`src/rtl/mem_pkg.sv`:
```
// mem_pkg: shared types and constants for the memory-stage load/store unit
package mem_pkg;
    localparam int WORD_LEN = 32;
    typedef enum logic {IDLE, WAIT} lsu_state_t;
    localparam logic [2:0] F3_B  = 3'b000;
    localparam logic [2:0] F3_H  = 3'b001;
    localparam logic [2:0] F3_W  = 3'b010;
    localparam logic [2:0] F3_BU = 3'b100;
    localparam logic [2:0] F3_HU = 3'b101;
    typedef struct packed {
        logic                we;
        logic [WORD_LEN-1:0] addr;
        logic [WORD_LEN-1:0] wdata;
        logic [3:0]          be;
        logic [2:0]          f3;
        logic [1:0]          off;
    } lsu_req_t;
endpackage

```
`src/rtl/mem_load_align.sv`:
```
// mem_load_align: selects the addressed byte/half of a read word and extends it
module mem_load_align import mem_pkg::*; (
    input  logic [WORD_LEN-1:0] rdata,
    input  logic [1:0]          off,
    input  logic [2:0]          funct3,
    output logic [WORD_LEN-1:0] data
);
    logic [7:0]  b;
    logic [15:0] h;
    // pick the lane, then sign- or zero-extend by funct3
    always_comb begin
        b = rdata[{off, 3'b000} +: 8];
        h = off[1] ? rdata[31:16] : rdata[15:0];
        data = funct3 == F3_B  ? {{24{b[7]}}, b} :
               funct3 == F3_BU ? {24'h0, b} :
               funct3 == F3_H  ? {{16{h[15]}}, h} :
               funct3 == F3_HU ? {16'h0, h} : rdata;
    end
endmodule

```
`src/rtl/mem_stage_lsu.sv`:
```
// mem_stage_lsu: memory-stage load/store unit with ready/req data port and timeout
module mem_stage_lsu import mem_pkg::*; #(
    parameter int TIMEOUT_CYCLES = 16,
    parameter int CNT_W          = 5
) (
    input  logic                clk,
    input  logic                Reset,
    input  logic                Reg_W_En,
    input  logic                Mem_R_En,
    input  logic                Mem_W_En,
    input  logic [1:0]          WBsel,
    input  logic [WORD_LEN-1:0] rd2,
    input  logic [WORD_LEN-1:0] PCplus4,
    input  logic [WORD_LEN-1:0] ALURes,
    input  logic [WORD_LEN-1:0] Instruction,
    output logic                dmem_req,
    output logic                dmem_we,
    output logic [WORD_LEN-1:0] dmem_addr,
    output logic [WORD_LEN-1:0] dmem_wdata,
    output logic [3:0]          dmem_be,
    input  logic                dmem_ready,
    input  logic [WORD_LEN-1:0] dmem_rdata,
    output logic                mem_stall,
    output logic                mem_err,
    output logic                Reg_W_En_OUT,
    output logic [1:0]          WBsel_OUT,
    output logic [WORD_LEN-1:0] MemData_OUT,
    output logic [WORD_LEN-1:0] ALURes_OUT,
    output logic [WORD_LEN-1:0] PCplus4_OUT,
    output logic [WORD_LEN-1:0] Instruction_OUT
);
    lsu_state_t          state, state_nx;
    logic [CNT_W-1:0]    cnt;
    lsu_req_t            lat, nreq, cur;
    logic [2:0]          f3;
    logic [1:0]          off;
    logic                acc, bad, req, done, err, stall;
    logic [WORD_LEN-1:0] ld;
    assign f3   = Instruction[14:12];
    assign off  = ALURes[1:0];
    assign acc  = Mem_R_En || Mem_W_En;
    assign bad  = (Mem_R_En && Mem_W_En) || (f3[1:0] == 2'b10 && off != 2'b00) || (f3[1:0] == 2'b01 && off[0]);
    assign nreq = '{we: Mem_W_En, addr: {ALURes[31:2], 2'b00},
                    wdata: f3[1:0] == 2'b00 ? {4{rd2[7:0]}} : f3[1:0] == 2'b01 ? {2{rd2[15:0]}} : rd2,
                    be: f3[1:0] == 2'b00 ? 4'b0001 << off : f3[1:0] == 2'b01 ? 4'b0011 << off : 4'hF,
                    f3: f3, off: off};
    // next state and port handshake: fresh access in IDLE, latched copy while waiting
    always_comb begin
        state_nx = state;
        cur      = nreq;
        req      = 1'b0;
        done     = 1'b0;
        err      = 1'b0;
        stall    = 1'b0;
        if (state == IDLE) begin
            if (acc && bad) begin
                err = 1'b1;
            end else if (acc) begin
                req = 1'b1;
                if (dmem_ready) begin
                    done = 1'b1;
                end else begin
                    stall    = 1'b1;
                    state_nx = WAIT;
                end
            end
        end else begin
            cur = lat;
            if (dmem_ready) begin
                req      = 1'b1;
                done     = 1'b1;
                state_nx = IDLE;
            end else if (cnt == CNT_W'(TIMEOUT_CYCLES - 1)) begin
                err      = 1'b1;
                state_nx = IDLE;
            end else begin
                req   = 1'b1;
                stall = 1'b1;
            end
        end
        if (Reset) begin
            req      = 1'b0;
            done     = 1'b0;
            err      = 1'b0;
            stall    = 1'b0;
            state_nx = IDLE;
        end
    end
    // state, wait counter and the request copy captured when memory is not ready
    always_ff @(posedge clk) begin
        if (Reset) begin
            state <= IDLE;
            cnt   <= '0;
            lat   <= '0;
        end else begin
            state <= state_nx;
            cnt   <= state == WAIT ? cnt + 1'b1 : '0;
            lat   <= (state == IDLE && stall) ? nreq : lat;
        end
    end
    mem_load_align u_align (
        .rdata  (dmem_rdata),
        .off    (cur.off),
        .funct3 (cur.f3),
        .data   (ld)
    );
    assign dmem_req        = req;
    assign dmem_we         = req && cur.we;
    assign dmem_addr       = req ? cur.addr : '0;
    assign dmem_wdata      = req ? cur.wdata : '0;
    assign dmem_be         = req ? cur.be : '0;
    assign mem_stall       = stall;
    assign mem_err         = err;
    assign Reg_W_En_OUT    = !Reset && Reg_W_En && !stall && !err;
    assign WBsel_OUT       = Reset ? '0 : WBsel;
    assign MemData_OUT     = (done && !cur.we) ? ld : '0;
    assign ALURes_OUT      = Reset ? '0 : ALURes;
    assign PCplus4_OUT     = Reset ? '0 : PCplus4;
    assign Instruction_OUT = (Reset || stall) ? '0 : Instruction;
endmodule

```
`config.mk`:
```
export PLATFORM = ihp-sg13g2
export DESIGN_NAME = mem_stage_lsu
export DESIGN_NICKNAME = d
export VERILOG_FILES = /design/src/rtl/mem_pkg.sv /design/src/rtl/mem_load_align.sv /design/src/rtl/mem_stage_lsu.sv
export SDC_FILE = /design/constraint.sdc
export NUM_CORES = 1
export LEC_CHECK = 0
export BUFFER_PORTS_ARGS = -buffer_cell sg13g2_buf_4
export CORE_MARGIN = 20
export CORE_UTILIZATION = 50
export DETAILED_ROUTE_END_ITERATION = 12
export GPL_ROUTABILITY_DRIVEN = 1
export PLACE_DENSITY = 0.91
export SYNTH_ARGS = -nofsm -noshare
export SYNTH_HDL_FRONTEND = slang
export SYNTH_HIERARCHICAL = 1
export SYNTH_SLANG_ARGS = --single-unit
export TNS_END_PERCENT = 30
```
`constraint.sdc`:
```
create_clock -name clk -period 2.3 [get_ports clk]
set_input_delay 0.46 -clock clk [delete_from_list [all_inputs] [get_ports clk]]
set_output_delay 0.46 -clock clk [all_outputs]
set_load 0.005 [all_outputs]
```
==> metrics.txt, run 1 <==
Initial Utilization=0.520; period utilization=0.971; Sinks on Clock Net=78; Metal3 usage=0.193; number of diodes=0; crit start category=input pin; fraction of layout instances using a drive strength above 1=0.281; Max VDD drop=around 6400 uV; row count=about 40; IO buf count=~370; Seq/Total Area, Yosys=0.295; DR iter-0 viols=just under 600; CTS root buf=buf_8; CP arrival=1.77 ns; Critical Path RT=about 1.8 ns; first-pass GRT wire length=60,200 um; Crit-path slowest cell=a221oi_1; Tot GR Track Use=0.131; #FFs+latches synth=78; maximum root-to-sink buffer count=2; CP peak stage delay=0.29 ns; Fin Clk Skew=0.00436 ns; minimum clock period=approximately 2.2 ns; Metal4 Track Usage GR=0.00122; R2R Setup Slk=between 0.6 and 0.7 ns; Final Hold Vio Count=0; HP Class=register to register; status=complete, but fails checks; DRT antenna net count=0; synthesis-to-layout area growth=52.5%; max-fanout violation count=1; WL final=approximately 41,000 um; fmax=between 400 and 500 MHz; per-cell routed wire length=~28 um; Worst-Skew Late Latency=~0.29 ns; max-capacitance violation count=0; Tapcells=0; Die Area=40,400 sq um; Residual DRC=0; GRT busiest layer=Metal2; distinct cell type count after synthesis=30; Worst-path clk slew=~0.030 ns; Post-DP Area=about 19,000 sq um; endpoint class of the critical path=output pin; CP Cell Sequence=buf_4 > buf_1 > a221oi_1 > buf_1 > a22oi_1 > buf_2 > nor2_1 > buf_4; max-slew violation count=0; Crit Path Max Fanout=8; H-tree Lvls=4; RSZ-0062 raised after global routing=true; Synth Cell Area=approximately 13,000 sq um; gr ovfl total=0; final hold slack=approximately 0.3 ns; static power due to leakage=between 500 and 600 nW; die span in y=roughly 200 um; failing checks=max-fanout violations; CTS tree=built; drt pass-1 iters=5; initial antenna violation count=0; most frequent cells in the layout=buf_4 (378), nor2b_1 (139), buf_1 (124); Worst-Margin Slew=~0.45 ns; post-route cell area=between 15,000 and 20,000 sq um; cts hold-fix bufs=0; Syn Inst Count=959; Nets=around 1,600; width of the die=roughly 200 um; slew margin rel.=0.822; vias in the first global route=about 8,000; via count=around 8,300; Vias/cell=approximately 5.7; GP Congestion=between 0.5 and 0.6; Core Box Area=around 25,000 sq um; Final HPWL DP=approximately 35,000 um; number of synthesis warnings=4; WS Path Type=input pin to output pin; CTS Buf Count=17; commonest non-fill, non-tap cell in the layout=buf_4; syn_area_per_cell=about 14 sq um; pwr/cell area=roughly 230 nW/um^2; largest net degree at the start of global routing=17; io pins=371; Metal2 Use GR=0.348; final setup fails=0
==> metal layers <==
layer / up-vias / routed length (um)
Metal4: 4 / 1640
Metal3: 300 / 17100
Metal1: 4209 / -
Metal2: 3822 / 22500
Metal5: - / 20
==> worst paths after layout <==
path | startpoint | endpoint | cells past startpoint
setup / recovery | ALURes[0] | MemData_OUT[14] | 8
hold / removal | lat[7]$_SDFFE_PP0P_ | lat[7]$_SDFFE_PP0P_ | 2
setup reg to reg | state$_DFF_P_ | lat[53]$_SDFFE_PP0P_ | 8
hold reg to reg | lat[7]$_SDFFE_PP0P_ | lat[7]$_SDFFE_PP0P_ | 2
==> worst max-delay path: cells and delay by family <==
family,cells,cell delay [ns]
buf+inv,5,0.65
compound gates,2,0.54
simple gates,1,0.10
==> synth_stat cells <==
| library cell | instances | area share |
|---|---|---|
| a21o_1 | 17 | 0.017 |
| a21oi_1 | 89 | 0.062 |
| a221oi_1 | 10 | 0.011 |
| a22oi_1 | 6 | 0.0050 |
| and2_1 | 56 | 0.039 |
| buf_1 | 67 | 0.038 |
| buf_2 | 12 | 0.0084 |
| buf_4 | 17 | 0.019 |
| buf_8 | 8 | 0.015 |
| dfrbpq_1 | 78 | 0.29 |
| inv_1 | 24 | 0.010 |
| mux2_1 | 96 | 0.13 |
| mux4_1 | 9 | 0.026 |
| nand2_1 | 60 | 0.034 |
| nand2b_1 | 62 | 0.043 |
| nand3_1 | 10 | 0.0070 |
| nand3b_1 | 12 | 0.012 |
| nand4_1 | 1 | 0.00084 |
| nor2_1 | 64 | 0.036 |
| nor2b_1 | 139 | 0.097 |
| nor3_1 | 64 | 0.045 |
| nor3_2 | 1 | 0.0013 |
| nor4_1 | 5 | 0.0042 |
| nor4_2 | 1 | 0.0017 |
| o21ai_1 | 37 | 0.026 |
| or2_1 | 5 | 0.0035 |
| tiehi | 1 | 0.00056 |
| tielo | 1 | 0.00056 |
| xnor2_1 | 2 | 0.0022 |
| xor2_1 | 5 | 0.0056 |
==> stage by stage <==
step,power [W],utilization,worst slack [ns],std cells,TNS (ns)
2_1_floorplan,0.00255,-,0.248,1037,0
3_3_place_gp,0.00304,0.759,0.174,1441,0
6_report,0.00457,0.793,0.0674,1465,0
4_1_cts,0.00457,0.790,0.0191,1460,0
3_5_place_dp,0.00307,0.759,0.117,1441,0
5_1_grt,0.00472,0.793,-0.00221,1465,-0.00221
==> kinds of logic (layout without fill, tap and decap cells) <==
| group | after synthesis | count (layout) | share of synthesized area |
|---|---|---|---|
| simple gates | 480 | 480 | 0.324 |
| compound gates | 159 | 159 | 0.121 |
| buf+inv | 128 | 556 | 0.0896 |
| mux | 105 | 105 | 0.161 |
| flops | 78 | 78 | 0.295 |
| xor+xnor | 7 | 7 | 0.00784 |
| other cells | 2 | 80 | 0.00112 |
==> registers in the layout (all words and copies together), names as in the netlist <==
signal	flops
state	1
lat	72
cnt	5
==> area by class of cell <==
class / instances / area, sq um
multi-input combinational: 751 / 7970
timing repair buffer: 513 / 6490
fill: 1067 / 5170
sequential: 78 / 3820
clock buffer: 17 / 749
tie: 80 / 581
inverter: 24 / 131
clock inverter: 2 / 10.9
==> where the power goes <==
part	switching [W]	internal, W	total (W)
combinational	0.000503	0.000614	0.00112
sequential	0.0000239	0.00194	0.00196
clock	0.000450	0.00104	0.00149
total	0.000977	0.00359	0.00457
==> timing repair <==
item / CTS / global route
hold endpoints to repair: 0 / 0
pin swaps: 0 / 1
setup buffers: 0 / 5
resized for setup: 3 / 10
setup endpoints to repair: 42 / 89
cloned: 0 / 0
Note: power is estimated with default switching activity, not from simulation.
==> inputs of run 2 (changes only) <==
--- a/config.mk
+++ b/config.mk
@@ -11,6 +11,8 @@
 export DETAILED_ROUTE_END_ITERATION = 12
 export GPL_ROUTABILITY_DRIVEN = 1
 export PLACE_DENSITY = 0.91
+export RECOVER_POWER = 25
+export SLEW_MARGIN = 5
 export SYNTH_ARGS = -nofsm -noshare
 export SYNTH_HDL_FRONTEND = slang
 export SYNTH_HIERARCHICAL = 1
==> metrics.txt, run 2 (same netlist as run 1, synthesis figures left out) <==
final setup fails=0 (unchanged); endpoint class of the critical path=output pin (unchanged); WS Path Type=input pin to output pin (unchanged); flip-flop count of the largest register after layout=72 (unchanged); crit start category=input pin (unchanged); R2R Setup Slk=0.58 ns (was 0.67 ns); CP arrival=1.76 ns (was 1.77 ns); IO buf count=368 (unchanged); CTS Buf Count=17 (unchanged); initial antenna violation count=0 (unchanged); Vias/cell=5.72 (was 5.69); Metal4 Track Usage GR=0.00122 (unchanged); CTS root buf=buf_8 (unchanged); vias in the first global route=8,239 (unchanged); total power=0.00456 W (was 0.00457 W); Biggest register=lat (unchanged); H-tree Lvls=4 (unchanged); Die Area=40,400 sq um (unchanged); Crit Path Max Fanout=8 (unchanged); synthesis-to-layout area growth=52.3% (was 52.5%); Worst-Skew Late Latency=0.29 ns (about the same); number of diodes=0 (unchanged); status=complete, but fails checks (unchanged); max-fanout violation count=1 (unchanged); first-pass GRT wire length=60,200 um (unchanged); die span in y=201 um (unchanged); Final Hold Vio Count=0 (unchanged); WL final=41,300 um (about the same); per-cell routed wire length=28.2 um (about the same); HP Class=register to register (unchanged); Metal3 usage=0.193 (unchanged); period utilization=0.966 (was 0.971); minimum clock period=2.22 ns (was 2.23 ns); fraction of layout instances using a drive strength above 1=0.264 (was 0.281); commonest non-fill, non-tap cell in the layout=buf_4 (unchanged); Core Box Area=24,900 sq um (unchanged); via count=8,377 (was 8,335); Fin Clk Skew=0.00429 ns (was 0.00436 ns); GP Congestion=0.599 (unchanged); io pins=371 (unchanged); top flop regs=lat (72), cnt (5), state (1) (unchanged); Final HPWL DP=35,200 um (unchanged); Max VDD drop=6380 uV (about the same); multi-input logic area=7960 sq um (was 7970 sq um); DR iter-0 viols=563 (was 593); Worst-path clk slew=0.03 ns (about the same); DRT antenna net count=0 (unchanged); Nets=1,633 (unchanged); Tot GR Track Use=0.131 (unchanged); slew margin rel.=0.799 (was 0.822); Residual DRC=0 (unchanged); fmax=450 MHz (was 448 MHz); RSZ-0062 raised after global routing=true (unchanged); width of the die=201 um (unchanged); row count=41 (unchanged); fillers=1,071 (was 1,067); Sinks on Clock Net=78 (unchanged); max-slew violation count=0 (unchanged); most frequent cells in the layout=buf_4 (355), nor2b_1 (139), buf_1 (126) (was buf_4 (378), nor2b_1 (139), buf_1 (124)); Tapcells=0 (unchanged); Metal2 Use GR=0.348 (unchanged); Storage cell area=3820 sq um (unchanged); drt pass-1 iters=5 (unchanged); failing checks=max-fanout violations (unchanged); pwr/cell area=231 nW/um^2 (about the same); Critical Path RT=1.84 ns (about the same); max-capacitance violation count=0 (unchanged); final hold slack=0.300 ns (was 0.299 ns); GRT busiest layer=Metal2 (unchanged); Worst-Margin Slew=0.503 ns (was 0.446 ns); static power due to leakage=508 nW (was 511 nW); largest net degree at the start of global routing=17 (unchanged); CTS tree=built (unchanged); maximum root-to-sink buffer count=2 (unchanged); Initial Utilization=0.520 (unchanged); gr ovfl total=0 (unchanged)
-- run 2: routing by layer --
| layer | share of wire | routed length [um] |
|---|---|---|
| Metal2 | 0.54 | 22400 |
| Metal3 | 0.42 | 17200 |
| Metal4 | 0.042 | 1730 |
| Metal5 | 0.000097 | 4 |
-- run 2: critical path, cell delays in order --
cell	delay (ns)
buf_4	0.06
buf_1	0.15
a221oi_1	0.29
buf_1	0.14
a22oi_1	0.25
buf_2	0.18
nor2_1	0.10
buf_4	0.12
-- run 2: stage by stage --
stage	cells	worst slack, ns	TNS, ns	cell area (sq um)	util
final	1465	0.0787	0	19700	0.792
after CTS	1460	0.0191	0	19700	0.790
after global placement	1441	0.174	0	18900	0.759
after floorplan	1037	0.248	0	13500	-
after global routing	1465	-0.00221	-0.00221	19700	0.792
after detailed placement	1441	0.117	0	18900	0.759
-- run 2: area by class of cell --
cell class	count	area share
clock buffers	17	0.0380
repair buffers	513	0.328
flip-flops and latches	78	0.194
inverters	24	0.00662
multi-input cells	751	0.404
clock inverters	2	0.000552
tie cells	80	0.0294
-- run 2: path summary, 6_finish.rpt --
path | startpoint | end | depth (start not counted)
worst max register to register | state$_DFF_P_ | lat[53]$_SDFFE_PP0P_ | 8
worst min-delay path | lat[7]$_SDFFE_PP0P_ | lat[7]$_SDFFE_PP0P_ | 2
worst max-delay path | ALURes[0] | MemData_OUT[14] | 8
worst min register to register | lat[7]$_SDFFE_PP0P_ | lat[7]$_SDFFE_PP0P_ | 2
-- run 2: where the power goes --
part           switching (W)  total, W  internal (W)
sequential         0.0000239   0.00196       0.00194
clock               0.000451   0.00149       0.00104
combinational       0.000502   0.00111      0.000610
-- run 2: what timing repair did --
item | 4_1_cts | 5_1_grt
pin swaps | 0 | 1
hold endpoints to repair | 0 | 0
gates resized for setup | 3 | 10
setup buffers | 0 | 5
hold buffers | 0 | 0
setup endpoints to repair | 42 | 89
==> inputs of run 3 (changes only) <==
--- a/config.mk
+++ b/config.mk
@@ -6,6 +6,7 @@
 export NUM_CORES = 1
 export LEC_CHECK = 0
 export BUFFER_PORTS_ARGS = -buffer_cell sg13g2_buf_4
+export CORE_ASPECT_RATIO = 1.5
 export CORE_MARGIN = 20
 export CORE_UTILIZATION = 50
 export DETAILED_ROUTE_END_ITERATION = 12
==> metrics.txt, run 3 (same netlist as run 1, synthesis figures left out) <==
fraction of layout instances using a drive strength above 1=0.282 (was 0.264); initial antenna violation count=0 (unchanged); Critical Path RT=1.84 ns (about the same); drt pass-1 iters=5 (unchanged); slew margin rel.=0.807 (was 0.799); row count=51 (was 41); die span in y=237 um (was 201 um); worst reg2reg path depth=7 (was 8); max-capacitance violation count=0 (unchanged); Tot GR Track Use=0.135 (was 0.131); GRT busiest layer=Metal2 (unchanged); Fin Clk Skew=0.00384 ns (was 0.00429 ns); max-fanout violation count=1 (unchanged); Die Area=40,700 sq um (was 40,400 sq um); Critical Path Most Common Cell=buf_1; maximum root-to-sink buffer count=2 (unchanged); period utilization=0.948 (was 0.966); top flop regs=lat (72), cnt (5), state (1) (unchanged); Sinks on Clock Net=78 (unchanged); DRT antenna net count=0 (unchanged); combinational power share=0.244 (about the same); CP Launch Point=state$_DFF_P_ (was ALURes[0]); CP peak stage delay=0.26 ns (was 0.29 ns); Final HPWL DP=35,500 um (was 35,200 um); Metal3 usage=0.176 (was 0.193); Final Hold Vio Count=0 (unchanged); flip-flop count of the largest register after layout=72 (unchanged); internal power=0.00359 W (about the same); Worst-Skew Late Latency=0.29 ns (about the same); Residual DRC=0 (unchanged); Vias/cell=5.73 (was 5.72); Metal4 Track Usage GR=0.00720 (was 0.00122); Clock power frac=0.325 (was 0.327); setup TNS=0 ns (unchanged); HP Start=lat[5]$_SDFFE_PP0P_ (was lat[7]$_SDFFE_PP0P_); DR iter-0 viols=732 (was 563); CTS Buf Count=17 (unchanged); per-cell routed wire length=28.4 um (was 28.2 um); pwr/cell area=231 nW/um^2 (about the same); HP Class=register to register (unchanged); crit-path leading delay family=buffers and inverters (unchanged); critical path depth in cells=10 (was 8); total power=0.00456 W (about the same); first-pass GRT wire length=60,800 um (was 60,200 um); pre-CTS WS=0.115 ns (was 0.117 ns); commonest non-fill, non-tap cell in the layout=buf_4 (unchanged); synthesis-to-layout area growth=52.2% (was 52.3%); Worst-path clk slew=0.03 ns (about the same); largest net degree at the start of global routing=17 (unchanged); CP arrival=1.72 ns (was 1.76 ns); Worst-Margin Slew=0.483 ns (was 0.503 ns); WS Path Type=register to output pin (was input pin to output pin); fmax=459 MHz (was 450 MHz); Max VDD drop=3620 uV (was 6380 uV); WL final=41,600 um (was 41,300 um); final worst slack=0.120 ns (was 0.0787 ns); Psw=0.000968 W (was 0.000977 W); Biggest register=lat (unchanged); status=complete, but fails checks (unchanged); gr ovfl total=0 (unchanged); io pins=371 (unchanged); crit start category=register (was input pin); IO buf count=368 (unchanged); Tapcells=0 (unchanged); share of power burned in registers=0.431 (was 0.429); minimum clock period=2.18 ns (was 2.22 ns); static power due to leakage=538 nW (was 508 nW); RSZ-0062 raised after global routing=true (unchanged); max-slew violation count=0 (unchanged); worst hold stages=2 (unchanged); vias in the first global route=8,237 (was 8,239); failing checks=max-fanout violations (unchanged); WP buf/inv=4 (was 5); Metal2 Use GR=0.380 (was 0.348); worst r2r src=state$_DFF_P_ (unchanged); Nets=1,630 (was 1,633); width of the die=171 um (was 201 um); Crit Path Max Fanout=8 (unchanged); Core Box Area=25,300 sq um (was 24,900 sq um); CTS root buf=buf_8 (unchanged); final setup fails=0 (unchanged); most frequent cells in the layout=buf_4 (370), nor2b_1 (139), buf_1 (121) (was buf_4 (355), nor2b_1 (139), buf_1 (126)); Crit-path slowest cell=mux2_2 (was a221oi_1); GP Congestion=0.574 (was 0.599); endpoint class of the critical path=output pin (unchanged); Initial Utilization=0.513 (was 0.520); CP Cell Sequence=mux2_2 > buf_1 > buf_1 > buf_1 > nand2b_1 > a21o_1 > nand3_1 > nand2_1 > nor2_1 > buf_4 (was buf_4 > buf_1 > a221oi_1 > buf_1 > a22oi_1 > buf_2 > nor2_1 > buf_4); sw frac=0.212 (was 0.214); number of diodes=0 (unchanged); H-tree Lvls=4 (unchanged); CTS tree=built (unchanged); via count=8,381 (was 8,377)
## run 3: cell types whose count changed in the layout (fill, tap and decap cells not counted), moves of 2 or more
| cell | previous run | this run |
|---|---|---|
| dlygate4sd2_1 | 21 | 0 |
| buf_4 | 355 | 370 |
| buf_2 | 11 | 17 |
| buf_1 | 126 | 121 |
| buf_8 | 1 | 3 |
| nor2_1 | 64 | 62 |
| nor2_2 | 0 | 2 |
## run 3: power by group through the flow
stage	logic, W	registers (W)	clock network (W)
final	0.00111	0.00196	0.00148
after floorplan	0.000584	0.00197	0
after detailed placement	0.00109	0.00198	0
after global routing	0.00120	0.00197	0.00155
after CTS	0.00110	0.00196	0.00149
after global placement	0.00107	0.00197	0
## run 3: repair_timing
| action | CTS | global route |
|---|---|---|
| setup buffers | 0 | 0 |
| gates resized for setup | 4 | 7 |
| hold buffers | 0 | 0 |
| setup endpoints to repair | 5 | 50 |
| pin swaps | 0 | 0 |
| endpoints found under the hold margin | 0 | 0 |
| cloned | 0 | 0 |
## run 3: area by class of cell
class,instances,area (sq um)
Tie cell,80,581
Fill cell,1057,5540
Sequential cell,78,3820
Inverter,24,131
Timing Repair Buffer,510,6450
Clock inverter,2,10.9
Multi-Input combinational cell,751,7980
Clock buffer,17,749
## run 3: final timing paths
| path | endpoint | slack (ns) |
|---|---|---|
| max | MemData_OUT[14] | 0.12 |
| min | lat[5]$_SDFFE_PP0P_ | 0.31 |
| max reg2reg | lat[51]$_SDFFE_PP0P_ | 0.80 |
| min reg2reg | lat[5]$_SDFFE_PP0P_ | 0.31 |
## run 3: metal layers
metal	wire length [um]	share of wire
Metal5	0	0
Metal4	2500	0.060
Metal3	16000	0.38
Metal2	23100	0.56
## run 3: stage by stage
stage | cells | hold WS [ns] | util | area [sq um]
detailed placement | 1443 | 0.292 | 0.749 | 18900
global route | 1462 | 0.319 | 0.781 | 19700
global placement | 1443 | 0.286 | 0.749 | 18900
finish | 1462 | 0.310 | 0.781 | 19700
CTS | 1462 | 0.304 | 0.780 | 19700
floorplan | 1037 | 0.273 | - | 13500
## run 3: tightest hold or removal path: stages (launching register included)
cell	delay (ns)
dfrbpq_1	0.18
nand2b_1	0.04
a22oi_1	0.05
